[config.mk]
export PLATFORM = asap7
export DESIGN_NAME = reg_file_mp_flat
export DESIGN_NICKNAME = d
export VERILOG_FILES = /design/src/rtl/reg_file_mp_if.sv /design/src/rtl/reg_file_mp.sv /design/src/flat_wrapper.sv
export SDC_FILE = /design/constraint.sdc
export NUM_CORES = 2
export LEC_CHECK = 0
export ABC_AREA = 1
export BUFFER_PORTS_ARGS = -buffer_cell BUFx4_ASAP7_75t_R
export CORE_MARGIN = 1
export CORE_UTILIZATION = 28
export CORNER = BC
export DETAILED_ROUTE_END_ITERATION = 12
export HOLD_SLACK_MARGIN = 15.0
export PLACE_DENSITY = 0.55
export SLEW_MARGIN = 20
export SYNTH_ARGS = -nofsm -noshare
export SYNTH_HDL_FRONTEND = slang
export SYNTH_SLANG_ARGS = --single-unit
[constraint.sdc]
# times in ps, capacitances in fF
create_clock -name clk -period 3510 [get_ports clk]
set_input_delay 351 -clock clk [delete_from_list [all_inputs] [get_ports clk]]
set_output_delay 351 -clock clk [all_outputs]
set_load 10 [all_outputs]
[src/rtl/reg_file_mp_if.sv]
// Bus bundle for reg_file_mp: read ports, ALU/load write ports, load-issue
// scoreboard inputs and the registered outputs.
interface reg_file_mp_if #(
  parameter int XLEN   = 32,
  parameter int NREGS  = 32,
  parameter int ADDR_W = 5,
  parameter int NRD    = 2
);
  logic                   I_en;
  logic [NRD*ADDR_W-1:0]  I_rd_addr;
  logic [NRD*XLEN-1:0]    O_rd_data;
  logic [NRD-1:0]         O_rd_hazard;
  logic                   I_alu_we;
  logic [ADDR_W-1:0]      I_alu_waddr;
  logic [XLEN-1:0]        I_alu_wdata;
  logic                   I_ld_we;
  logic [ADDR_W-1:0]      I_ld_waddr;
  logic [XLEN-1:0]        I_ld_wdata;
  logic                   I_ld_issue;
  logic [ADDR_W-1:0]      I_ld_issue_addr;
  logic [NREGS-1:0]       O_busy;

  modport master (
    output I_en, I_rd_addr, I_alu_we, I_alu_waddr, I_alu_wdata,
           I_ld_we, I_ld_waddr, I_ld_wdata, I_ld_issue, I_ld_issue_addr,
    input  O_rd_data, O_rd_hazard, O_busy
  );

  modport slave (
    input  I_en, I_rd_addr, I_alu_we, I_alu_waddr, I_alu_wdata,
           I_ld_we, I_ld_waddr, I_ld_wdata, I_ld_issue, I_ld_issue_addr,
    output O_rd_data, O_rd_hazard, O_busy
  );
endinterface

[src/rtl/reg_file_mp.sv]
// Multi-port register file with registered reads, load-over-ALU write priority,
// write-first bypass, optional hardwired x0 and a pending-load scoreboard.
module reg_file_mp #(
  parameter int XLEN       = 32,
  parameter int NREGS      = 32,
  parameter int ADDR_W     = 5,
  parameter int NRD        = 2,
  parameter bit RESET_INIT = 1'b1,
  parameter bit ZERO_REG   = 1'b1
) (
  input  logic             clk,
  input  logic             rst,
  reg_file_mp_if.slave     bus
);

  logic [XLEN-1:0]     r_regs [NREGS];
  logic [NRD*XLEN-1:0] r_rd_data;
  logic [NRD-1:0]      r_rd_hazard;
  logic [NREGS-1:0]    r_busy;

  logic [ADDR_W-1:0]   w_rd_addr [NRD];
  logic [NRD*XLEN-1:0] w_rd_data;
  logic [NRD-1:0]      w_rd_hazard;
  logic                w_alu_ok;
  logic                w_ld_ok;
  logic                w_issue_ok;

  // An address is writable when it names a real register that is not x0.
  function automatic logic addr_writable(input logic [ADDR_W-1:0] a);
    logic in_range;
    in_range = ({1'b0, a} < (ADDR_W+1)'(NREGS));
    if (ZERO_REG && (a == {ADDR_W{1'b0}})) begin
      return 1'b0;
    end else begin
      return in_range;
    end
  endfunction

  // Qualify each write/issue request against enable and address validity.
  always_comb begin
    w_alu_ok   = bus.I_en & bus.I_alu_we   & addr_writable(bus.I_alu_waddr);
    w_ld_ok    = bus.I_en & bus.I_ld_we    & addr_writable(bus.I_ld_waddr);
    w_issue_ok = bus.I_en & bus.I_ld_issue & addr_writable(bus.I_ld_issue_addr);
  end

  // Per-port next read data and hazard; load bypass outranks ALU bypass.
  always_comb begin
    w_rd_data   = {(NRD*XLEN){1'b0}};
    w_rd_hazard = {NRD{1'b0}};
    for (int p = 0; p < NRD; p++) begin
      w_rd_addr[p] = bus.I_rd_addr[p*ADDR_W +: ADDR_W];
      if (!addr_writable(w_rd_addr[p])) begin
        w_rd_data[p*XLEN +: XLEN] = {XLEN{1'b0}};
        w_rd_hazard[p]            = 1'b0;
      end else begin
        if (w_ld_ok && (bus.I_ld_waddr == w_rd_addr[p])) begin
          w_rd_data[p*XLEN +: XLEN] = bus.I_ld_wdata;
        end else if (w_alu_ok && (bus.I_alu_waddr == w_rd_addr[p])) begin
          w_rd_data[p*XLEN +: XLEN] = bus.I_alu_wdata;
        end else begin
          w_rd_data[p*XLEN +: XLEN] = r_regs[w_rd_addr[p]];
        end
        // Pre-edge busy state: a same-cycle issue does not hazard this read.
        w_rd_hazard[p] = r_busy[w_rd_addr[p]] &
                         ~(bus.I_ld_we & (bus.I_ld_waddr == w_rd_addr[p]));
      end
    end
  end

  // Register array: ALU write first so a same-address load write overrides it.
  always_ff @(posedge clk or posedge rst) begin
    if (rst) begin
      for (int i = 0; i < NREGS; i++) begin
        if (RESET_INIT) begin
          r_regs[i] <= XLEN'(i);
        end else begin
          r_regs[i] <= {XLEN{1'b0}};
        end
      end
    end else if (bus.I_en) begin
      if (w_alu_ok) begin
        r_regs[bus.I_alu_waddr] <= bus.I_alu_wdata;
      end
      if (w_ld_ok) begin
        r_regs[bus.I_ld_waddr] <= bus.I_ld_wdata;
      end
    end
  end

  // Scoreboard: writeback clears, then a same-address issue sets again.
  always_ff @(posedge clk or posedge rst) begin
    if (rst) begin
      r_busy <= {NREGS{1'b0}};
    end else if (bus.I_en) begin
      if (w_ld_ok) begin
        r_busy[bus.I_ld_waddr] <= 1'b0;
      end
      if (w_issue_ok) begin
        r_busy[bus.I_ld_issue_addr] <= 1'b1;
      end
    end
  end

  // Registered read outputs.
  always_ff @(posedge clk or posedge rst) begin
    if (rst) begin
      r_rd_data   <= {(NRD*XLEN){1'b0}};
      r_rd_hazard <= {NRD{1'b0}};
    end else if (bus.I_en) begin
      r_rd_data   <= w_rd_data;
      r_rd_hazard <= w_rd_hazard;
    end
  end

  assign bus.O_rd_data   = r_rd_data;
  assign bus.O_rd_hazard = r_rd_hazard;
  assign bus.O_busy      = r_busy;

endmodule

[src/flat_wrapper.sv]
// flat-port wrapper written by rule: the top's interface ports become plain ports
module reg_file_mp_flat 
#(
  parameter int XLEN       = 32,
  parameter int NREGS      = 32,
  parameter int ADDR_W     = 5,
  parameter int NRD        = 2,
  parameter bit RESET_INIT = 1'b1,
  parameter bit ZERO_REG   = 1'b1
)
  (clk, rst, bus_I_en, bus_I_rd_addr, bus_I_alu_we, bus_I_alu_waddr, bus_I_alu_wdata, bus_I_ld_we, bus_I_ld_waddr, bus_I_ld_wdata, bus_I_ld_issue, bus_I_ld_issue_addr, bus_O_rd_data, bus_O_rd_hazard, bus_O_busy);
  reg_file_mp_if #(.XLEN(XLEN), .NREGS(NREGS), .ADDR_W(ADDR_W), .NRD(NRD)) bus_i ();
  input  logic clk;
  input  logic rst;
  input wire logic [$bits(bus_i.I_en)-1:0] bus_I_en;
  input wire logic [$bits(bus_i.I_rd_addr)-1:0] bus_I_rd_addr;
  input wire logic [$bits(bus_i.I_alu_we)-1:0] bus_I_alu_we;
  input wire logic [$bits(bus_i.I_alu_waddr)-1:0] bus_I_alu_waddr;
  input wire logic [$bits(bus_i.I_alu_wdata)-1:0] bus_I_alu_wdata;
  input wire logic [$bits(bus_i.I_ld_we)-1:0] bus_I_ld_we;
  input wire logic [$bits(bus_i.I_ld_waddr)-1:0] bus_I_ld_waddr;
  input wire logic [$bits(bus_i.I_ld_wdata)-1:0] bus_I_ld_wdata;
  input wire logic [$bits(bus_i.I_ld_issue)-1:0] bus_I_ld_issue;
  input wire logic [$bits(bus_i.I_ld_issue_addr)-1:0] bus_I_ld_issue_addr;
  output wire logic [$bits(bus_i.O_rd_data)-1:0] bus_O_rd_data;
  output wire logic [$bits(bus_i.O_rd_hazard)-1:0] bus_O_rd_hazard;
  output wire logic [$bits(bus_i.O_busy)-1:0] bus_O_busy;
  assign bus_i.I_en = bus_I_en;
  assign bus_i.I_rd_addr = bus_I_rd_addr;
  assign bus_i.I_alu_we = bus_I_alu_we;
  assign bus_i.I_alu_waddr = bus_I_alu_waddr;
  assign bus_i.I_alu_wdata = bus_I_alu_wdata;
  assign bus_i.I_ld_we = bus_I_ld_we;
  assign bus_i.I_ld_waddr = bus_I_ld_waddr;
  assign bus_i.I_ld_wdata = bus_I_ld_wdata;
  assign bus_i.I_ld_issue = bus_I_ld_issue;
  assign bus_i.I_ld_issue_addr = bus_I_ld_issue_addr;
  assign bus_O_rd_data = bus_i.O_rd_data;
  assign bus_O_rd_hazard = bus_i.O_rd_hazard;
  assign bus_O_busy = bus_i.O_busy;
  reg_file_mp #(.XLEN(XLEN), .NREGS(NREGS), .ADDR_W(ADDR_W), .NRD(NRD), .RESET_INIT(RESET_INIT), .ZERO_REG(ZERO_REG)) u_core (.clk(clk), .rst(rst), .bus(bus_i));
endmodule
== After elaboration in Yosys (flattened, before gate mapping) ==
Cells that the tools add are included.

* Register bits after elaboration: 1122
* Bits of input ports: 95
* Word-level logic and storage cells: 120

* $lt $le $gt $ge: 12
* Equality and inequality tests: 4
* Muxes and demuxes: 37
* Bitwise gates (word level): 19
* Reductions and logical operators: 13

{| class="wikitable"
|+ Operators by type and width
! operator !! number
|-
| $mux W1024 || 3
|-
| $bwmux W1024 || 2
|-
| $mux W32 || 15
|-
| $bmux W32 S5 || 2
|-
| $demux W32 S5 || 2
|-
| $and A32 B32 Y32 || 1
|-
| $not A32 Y32 || 1
|-
| $or A32 B32 Y32 || 1
|-
| $logic_not A5 Y1 || 5
|-
| $ge A6 B6 Y1 const B || 4
|-
| $lt A5 B6 Y1 const B || 4
|-
| $not A5 Y6 || 4
|-
| $eq A5 B5 Y1 || 4
|-
| $lt A6 B1 Y1 const B || 2
|-
| $and A1 B1 Y1 || 10
|-
| $bmux W1 S5 || 2
|-
| $demux W1 S5 || 2
|-
| $ge A5 B1 Y1 const B || 2
|-
| $mux W1 || 9
|-
| $logic_and A1 B1 Y1 || 8
|-
| $not A1 Y1 || 2
|}

== Longest topological paths before layout ==
* Depth in word-level cells: 10
* Depth in mapped cells: 13
* Gate-level depth less buffers: 10

== Worst setup path before layout ==
No wires, ideal clock.

* Path kind: in2reg
* Start: input bus_I_alu_waddr[4]
* End: register u_core.r_regs[768] (netlist bit)
* Data arrival time: 525.8 ps
* Required time: 3495.4 ps
* Setup slack: 2969.5 ps
* Stages: 11
* Path buffers: 3
* Cell sequence: BUFx4f -> NOR2x2 -> NAND2x2 -> OA21x2 -> AND2x4 -> NAND2x1 -> BUFx3 -> AND2x4 -> BUFx6f -> NAND2x1 -> OA21x2

* Word-level cells in the longest chain between the ends: 10
* Elaborated cells between the ends (all ways): 14

{| class="wikitable"
|+ RTL lines
! item !! RTL line !! text
|-
| from (decl) || flat_wrapper.sv:18 || <nowiki>input wire logic [$bits(bus_i.I_alu_waddr)-1:0] bus_I_alu_waddr;</nowiki>
|-
| $not A5 Y6 (not written as such) || reg_file_mp.sv:82 || <nowiki>r_regs[bus.I_alu_waddr] <= bus.I_alu_wdata;</nowiki>
|-
| $ge A6 B6 Y1 (not written as such) or $lt A6 B1 Y1 (tied branches) || reg_file_mp.sv:82 ||
|-
| $logic_and A1 B1 Y1 (not written as such) || reg_file_mp.sv:82 ||
|-
| $mux W32 (not written as such) || reg_file_mp.sv:82 ||
|-
| $demux W32 S5 || reg_file_mp.sv:82 ||
|-
| $bwmux W1024 || reg_file_mp.sv:82 ||
|-
| $mux W1024 (*) || reg_file_mp.sv:81 || <nowiki>if (w_alu_ok) begin</nowiki>
|-
| $mux W1024 (*) || reg_file_mp.sv:80 || <nowiki>end else if (bus.I_en) begin</nowiki>
|-
| $bwmux W1024 || reg_file_mp.sv:85 || <nowiki>r_regs[bus.I_ld_waddr] <= bus.I_ld_wdata;</nowiki>
|-
| $mux W1024 (*) || reg_file_mp.sv:84 || <nowiki>if (w_ld_ok) begin</nowiki>
|-
| to (signal, indexed assignment) || reg_file_mp.sv:77 || <nowiki>r_regs[i] <= {XLEN{1'b0}};</nowiki>
|-
| to (signal, indexed assignment) || reg_file_mp.sv:82 ||
|-
| to (signal, indexed assignment) || reg_file_mp.sv:85 ||
|-
| to (decl) || reg_file_mp.sv:16 || <nowiki>logic [XLEN-1:0] r_regs [NREGS];</nowiki>
|}

Mark *: on every way between the ends. The rest lies on a longest branch, timed or not. The select of a mux whose other input is x is not followed.
A chain may end at the register's enable or synchronous reset.

== Worst setup path in the final report ==
* Start: input bus_I_ld_waddr[1]
* End: register u_core.r_regs[312] (netlist bit)

* Word-level cells in the longest chain between the ends: 7
* Elaborated cells between the ends (all ways): 11

{| class="wikitable"
|+ RTL lines
! item !! RTL line !! text
|-
| from (decl) || flat_wrapper.sv:21 || <nowiki>input wire logic [$bits(bus_i.I_ld_waddr)-1:0] bus_I_ld_waddr;</nowiki>
|-
| $not A5 Y6 (not written as such) || reg_file_mp.sv:85 ||
|-
| $ge A6 B6 Y1 (not written as such) or $lt A6 B1 Y1 (tied branches) || reg_file_mp.sv:85 ||
|-
| $logic_and A1 B1 Y1 (not written as such) || reg_file_mp.sv:85 ||
|-
| $mux W32 (not written as such) || reg_file_mp.sv:85 ||
|-
| $demux W32 S5 || reg_file_mp.sv:85 ||
|-
| $bwmux W1024 || reg_file_mp.sv:85 ||
|-
| $mux W1024 (*) || reg_file_mp.sv:84 ||
|}

Mark *: on every way between the ends. The rest lies on a longest branch, timed or not.

==> results by group <==
Placed design
  – RePlAce Congestion: ~0.64
  – Port bufs: 191
  – Dpl cell area: 1310 sq um
  – Detail Placement HPWL: roughly 37000 um

Worst hold path
  – Hold Crit Endpoint: u_core.r_regs[204]$_DFFE_PP0P_
  – Worst min-delay path class: reg2reg
  – Hold Startpoint: u_core.r_regs[204]$_DFFE_PP0P_
  – Hold Crit Depth: 1

Finish
  – Filler cells: about 21000
  – Post-layout util: 0.297
  – Antenna cells: 0
  – Fin area: 1360 sq um
  – Fraction of layout instances using a drive strength above 1: 0.175
  – Nets: 10800
  – Synth-to-Final Area Change: 5.49%
  – Multi-input gate area: between 700 and 800 sq um
  – Register area: between 400 and 500 sq um

Clocking
  – Num CTS Buffers: between 60 and 70
  – Postcts setup bufs: 0
  – CTS Hold Bufs: 0
  – Clk sinks: 1089
  – Clock slew at reported path FFs: approximately 13 ps
  – Root Driver: BUFx16f
  – Clock H-tree levels: 3
  – CTS Buffer Depth: 3
  – Worst-skew pair later-pin latency: approximately 95 ps
  – CTS resizes: 0
  – TritonCTS clock tree: built

Power
  – P_leak: 0.717 uW
  – PD cells: ~1300 nW/um^2
  – Peak supply drop: 525 uV

STA
  – Final setup vio count: 0
  – Worst slew pin tran: 304 ps
  – Fin Clk Skew: 13.5 ps
  – Rel. slew slack: 0.0506
  – RSZ-0062 raised after global routing: no
  – Hold Fails Final Rpt: 0
  – Min Tclk post-route: around 840 ps
  – Tcrit/Tclk final: 0.240
  – Slew Limit Fails: 0
  – Achievable Freq: approximately 1200 MHz
  – Setup_tns: 0 ps

Job
  – Max_cap viols: 0

Routing
  – Final WL: around 61000 um
  – Initial DRC count: 2621
  – Wl on M2: roughly 18000 um
  – Vias/cell: 9.88
  – M4 Wirelength: 11200 um
  – Post-route DRC violation count: 0
  – 1st-pass router iterations: 7
  – WL/cell: 5.29 um
  – Vias: 113000
  – Antenna viol nets, final: 0
  – M3 wire length: about 28000 um

Yosys
  – Mapped Cells: between 10000 and 15000
  – Top cell type's share of synthesized area: 0.321
  – Most frequent cell after synthesis: AO21x1
  – Prevailing post-synth register cell: DFFASRHQNx1
  – XOR/XNOR Fraction of Synth Area: 0.00250
  – Top post-synthesis cells by count: 1422 x AO21x1, 1089 x DFFASRHQNx1, 1086 x NOR2x1
  – Post-synthesis cell area: 1290 sq um
  – Post-synthesis sequential area ratio: 0.321
  – Yosys top cell by area: DFFASRHQNx1
  – Post-synthesis compound-gate area fraction: 0.379
  – Warnings, synthesis: 1
  – Post-synthesis adder-cell area fraction: 0
  – Mean area per synthesized cell: 0.126 sq um
  – Simple-gate portion of the synthesized area: 0.211
  – Synth async-reset ratio: 1.00
  – Largest cells by area after synthesis: DFFASRHQNx1 32%, AO21x1 9.7%, AOI21x1 7.5%
  – Synth unique cells: 40
  – Synthesis-stage register bit count: approximately 1100
  – Largest family of logic cells by synthesized area: compound AO/OA/AOI/OAI gates

GRT
  – Number of global-route vias before repair: 87800
  – First-pass GRT wire length: 77700 um
  – All-Layer GR Usage: 0.143
  – Pin count of the biggest net entering global routing: 104
  – Final global-route overflow total: 0

Die
  – Die W: between 60 and 70 um
  – Die Y-Extent: 69.8 um
  – Row cnt: 250
  – Num ports: 193
  – Core Area: 4570 sq um
  – Die area: 4870 sq um
  – Initial Util: 0.281

Critical path
  – Reg-to-reg endpoint: u_core.bus.O_rd_data[12]$_DFFE_PP0P_
  – CP Class: in2reg
  – Worst Path Max Fanout: 28
  – Startpoint types: input pin
  – Crit. End Element: flip-flop
  – Beginning of the worst register-to-register path: u_core.r_regs[748]$_DFFE_PP0P_
  – Reg2Reg Depth: 9
  – Flop-to-flop setup slack: 3292 ps
  – Worst Path Required: approximately 3600 ps
  – Worst EP arrival: around 920 ps

Outcome
  – Outcome: completed
-- kinds of logic (layout without fill, tap and decap cells) --
family                 Yosys count  after routing
XOR/XNOR                        20             20
AND/OR/NAND/NOR               3060           3060
flip-flops                    1089           1089
AO/OA/AOI/OAI                 4323           4323
other                            2           1090
buffers and inverters         1706           1146
-- metrics by stage --
stage	cells	setup WS [ps]	total power [uW]	hold slack [ps]
detailed placement	11300	2631	1290	38.4
CTS	11500	2742	1770	38.7
finish	11500	2666	1790	38.6
global placement	11300	2635	1290	38.0
global route	11500	2684	1820	40.1
floorplan	11300	271	1230	36.9
-- registers in the layout, summed over array words and instances (netlist names) --
signal	cells
u_core.bus.O_busy	31
u_core.bus.O_rd_data	64
u_core.r_regs	992
u_core.bus.O_rd_hazard	2
-- layout make-up --
type | instances | share of cell area
clock buffers | 101 | 0.0260
clock inverters | 17 | 0.00125
inverters | 623 | 0.0208
multi-input cells | 7403 | 0.562
flip-flops and latches | 1089 | 0.304
well taps | 752 | 0.0162
tie cells | 1090 | 0.0352
repair buffers | 405 | 0.0341
-- critical path, stage by stage --
cell and delay (ps):
BUFx4 20, INVx2 9, NOR2x1 48, NAND2x1 104
INVx2 75, BUFx3 39, NOR2x2 85, INVx1 49
NOR2x1 14, OR2x2 17
-- worst max path at each step --
| stage | start | to | slack, ps | depth (start not counted) |
|---|---|---|---|---|
| after detailed placement | bus_I_ld_waddr[1] | u_core.r_regs[294]$_DFFE_PP0P_ | 2631 | 10 |
| final | bus_I_ld_waddr[1] | u_core.r_regs[312]$_DFFE_PP0P_ | 2666 | 10 |
| after global placement | bus_I_ld_waddr[1] | u_core.r_regs[312]$_DFFE_PP0P_ | 2635 | 10 |
| after global routing | bus_I_ld_waddr[1] | u_core.r_regs[294]$_DFFE_PP0P_ | 2684 | 10 |
| after floorplan | rst | u_core.r_regs[0]$_DFFE_PP1P_ | 271 | 1 |
| after CTS | bus_I_ld_waddr[1] | u_core.r_regs[312]$_DFFE_PP0P_ | 2742 | 10 |
-- power breakdown --
group / switching, uW / total, uW / internal, uW
Clock: 197 / 499 / 301
Combinational: 329 / 592 / 262
Sequential: 126 / 704 / 577
Total: 653 / 1790 / 1140
-- layer usage --
layer | global-route usage | part of all wire
M7 | 0 | 0.00020
M6 | 0.00203 | 0.0020
M5 | 0.0451 | 0.051
M4 | 0.0885 | 0.18
M3 | 0.278 | 0.46
M2 | 0.292 | 0.30
-- layout by cell type (no fill, tap or decap), types with 6 or more instances in the layout --
cell | Yosys | layout
AO21x1 | 1422 | 1421
DFFASRHQNx1 | 1089 | 1089
TIEHIx1 | 1 | 1089
NOR2x1 | 1086 | 1085
NAND2x1 | 861 | 850
AOI21x1 | 828 | 828
OAI21x1 | 786 | 786
AND2x2 | 666 | 666
INVx1 | 594 | 585
OA21x2 | 499 | 499
AOI211x1 | 349 | 349
AND3x1 | 318 | 311
BUFx4 | 12 | 185
BUFx3 | 125 | 148
OAI22x1 | 135 | 135
AO221x1 | 131 | 131
AO32x1 | 122 | 122
OR2x2 | 68 | 68
BUFx24 | 0 | 68
BUFx6f | 13 | 46
AOI221x1 | 26 | 26
BUFx16f | 0 | 23
INVx3 | 8 | 22
AOI22x1 | 22 | 22
INVx2 | 19 | 20
NAND2x2 | 7 | 18
NOR2x2 | 15 | 16
AND3x2 | 7 | 14
BUFx8 | 0 | 14
NOR3x1 | 13 | 13
BUFx12 | 0 | 11
XNOR2x2 | 10 | 10
XOR2x2 | 10 | 10
BUFx2 | 905 | 9
AND3x4 | 8 | 8
AND2x4 | 7 | 7
INVx4 | 2 | 6
Power figures use the tool's default switching activity.
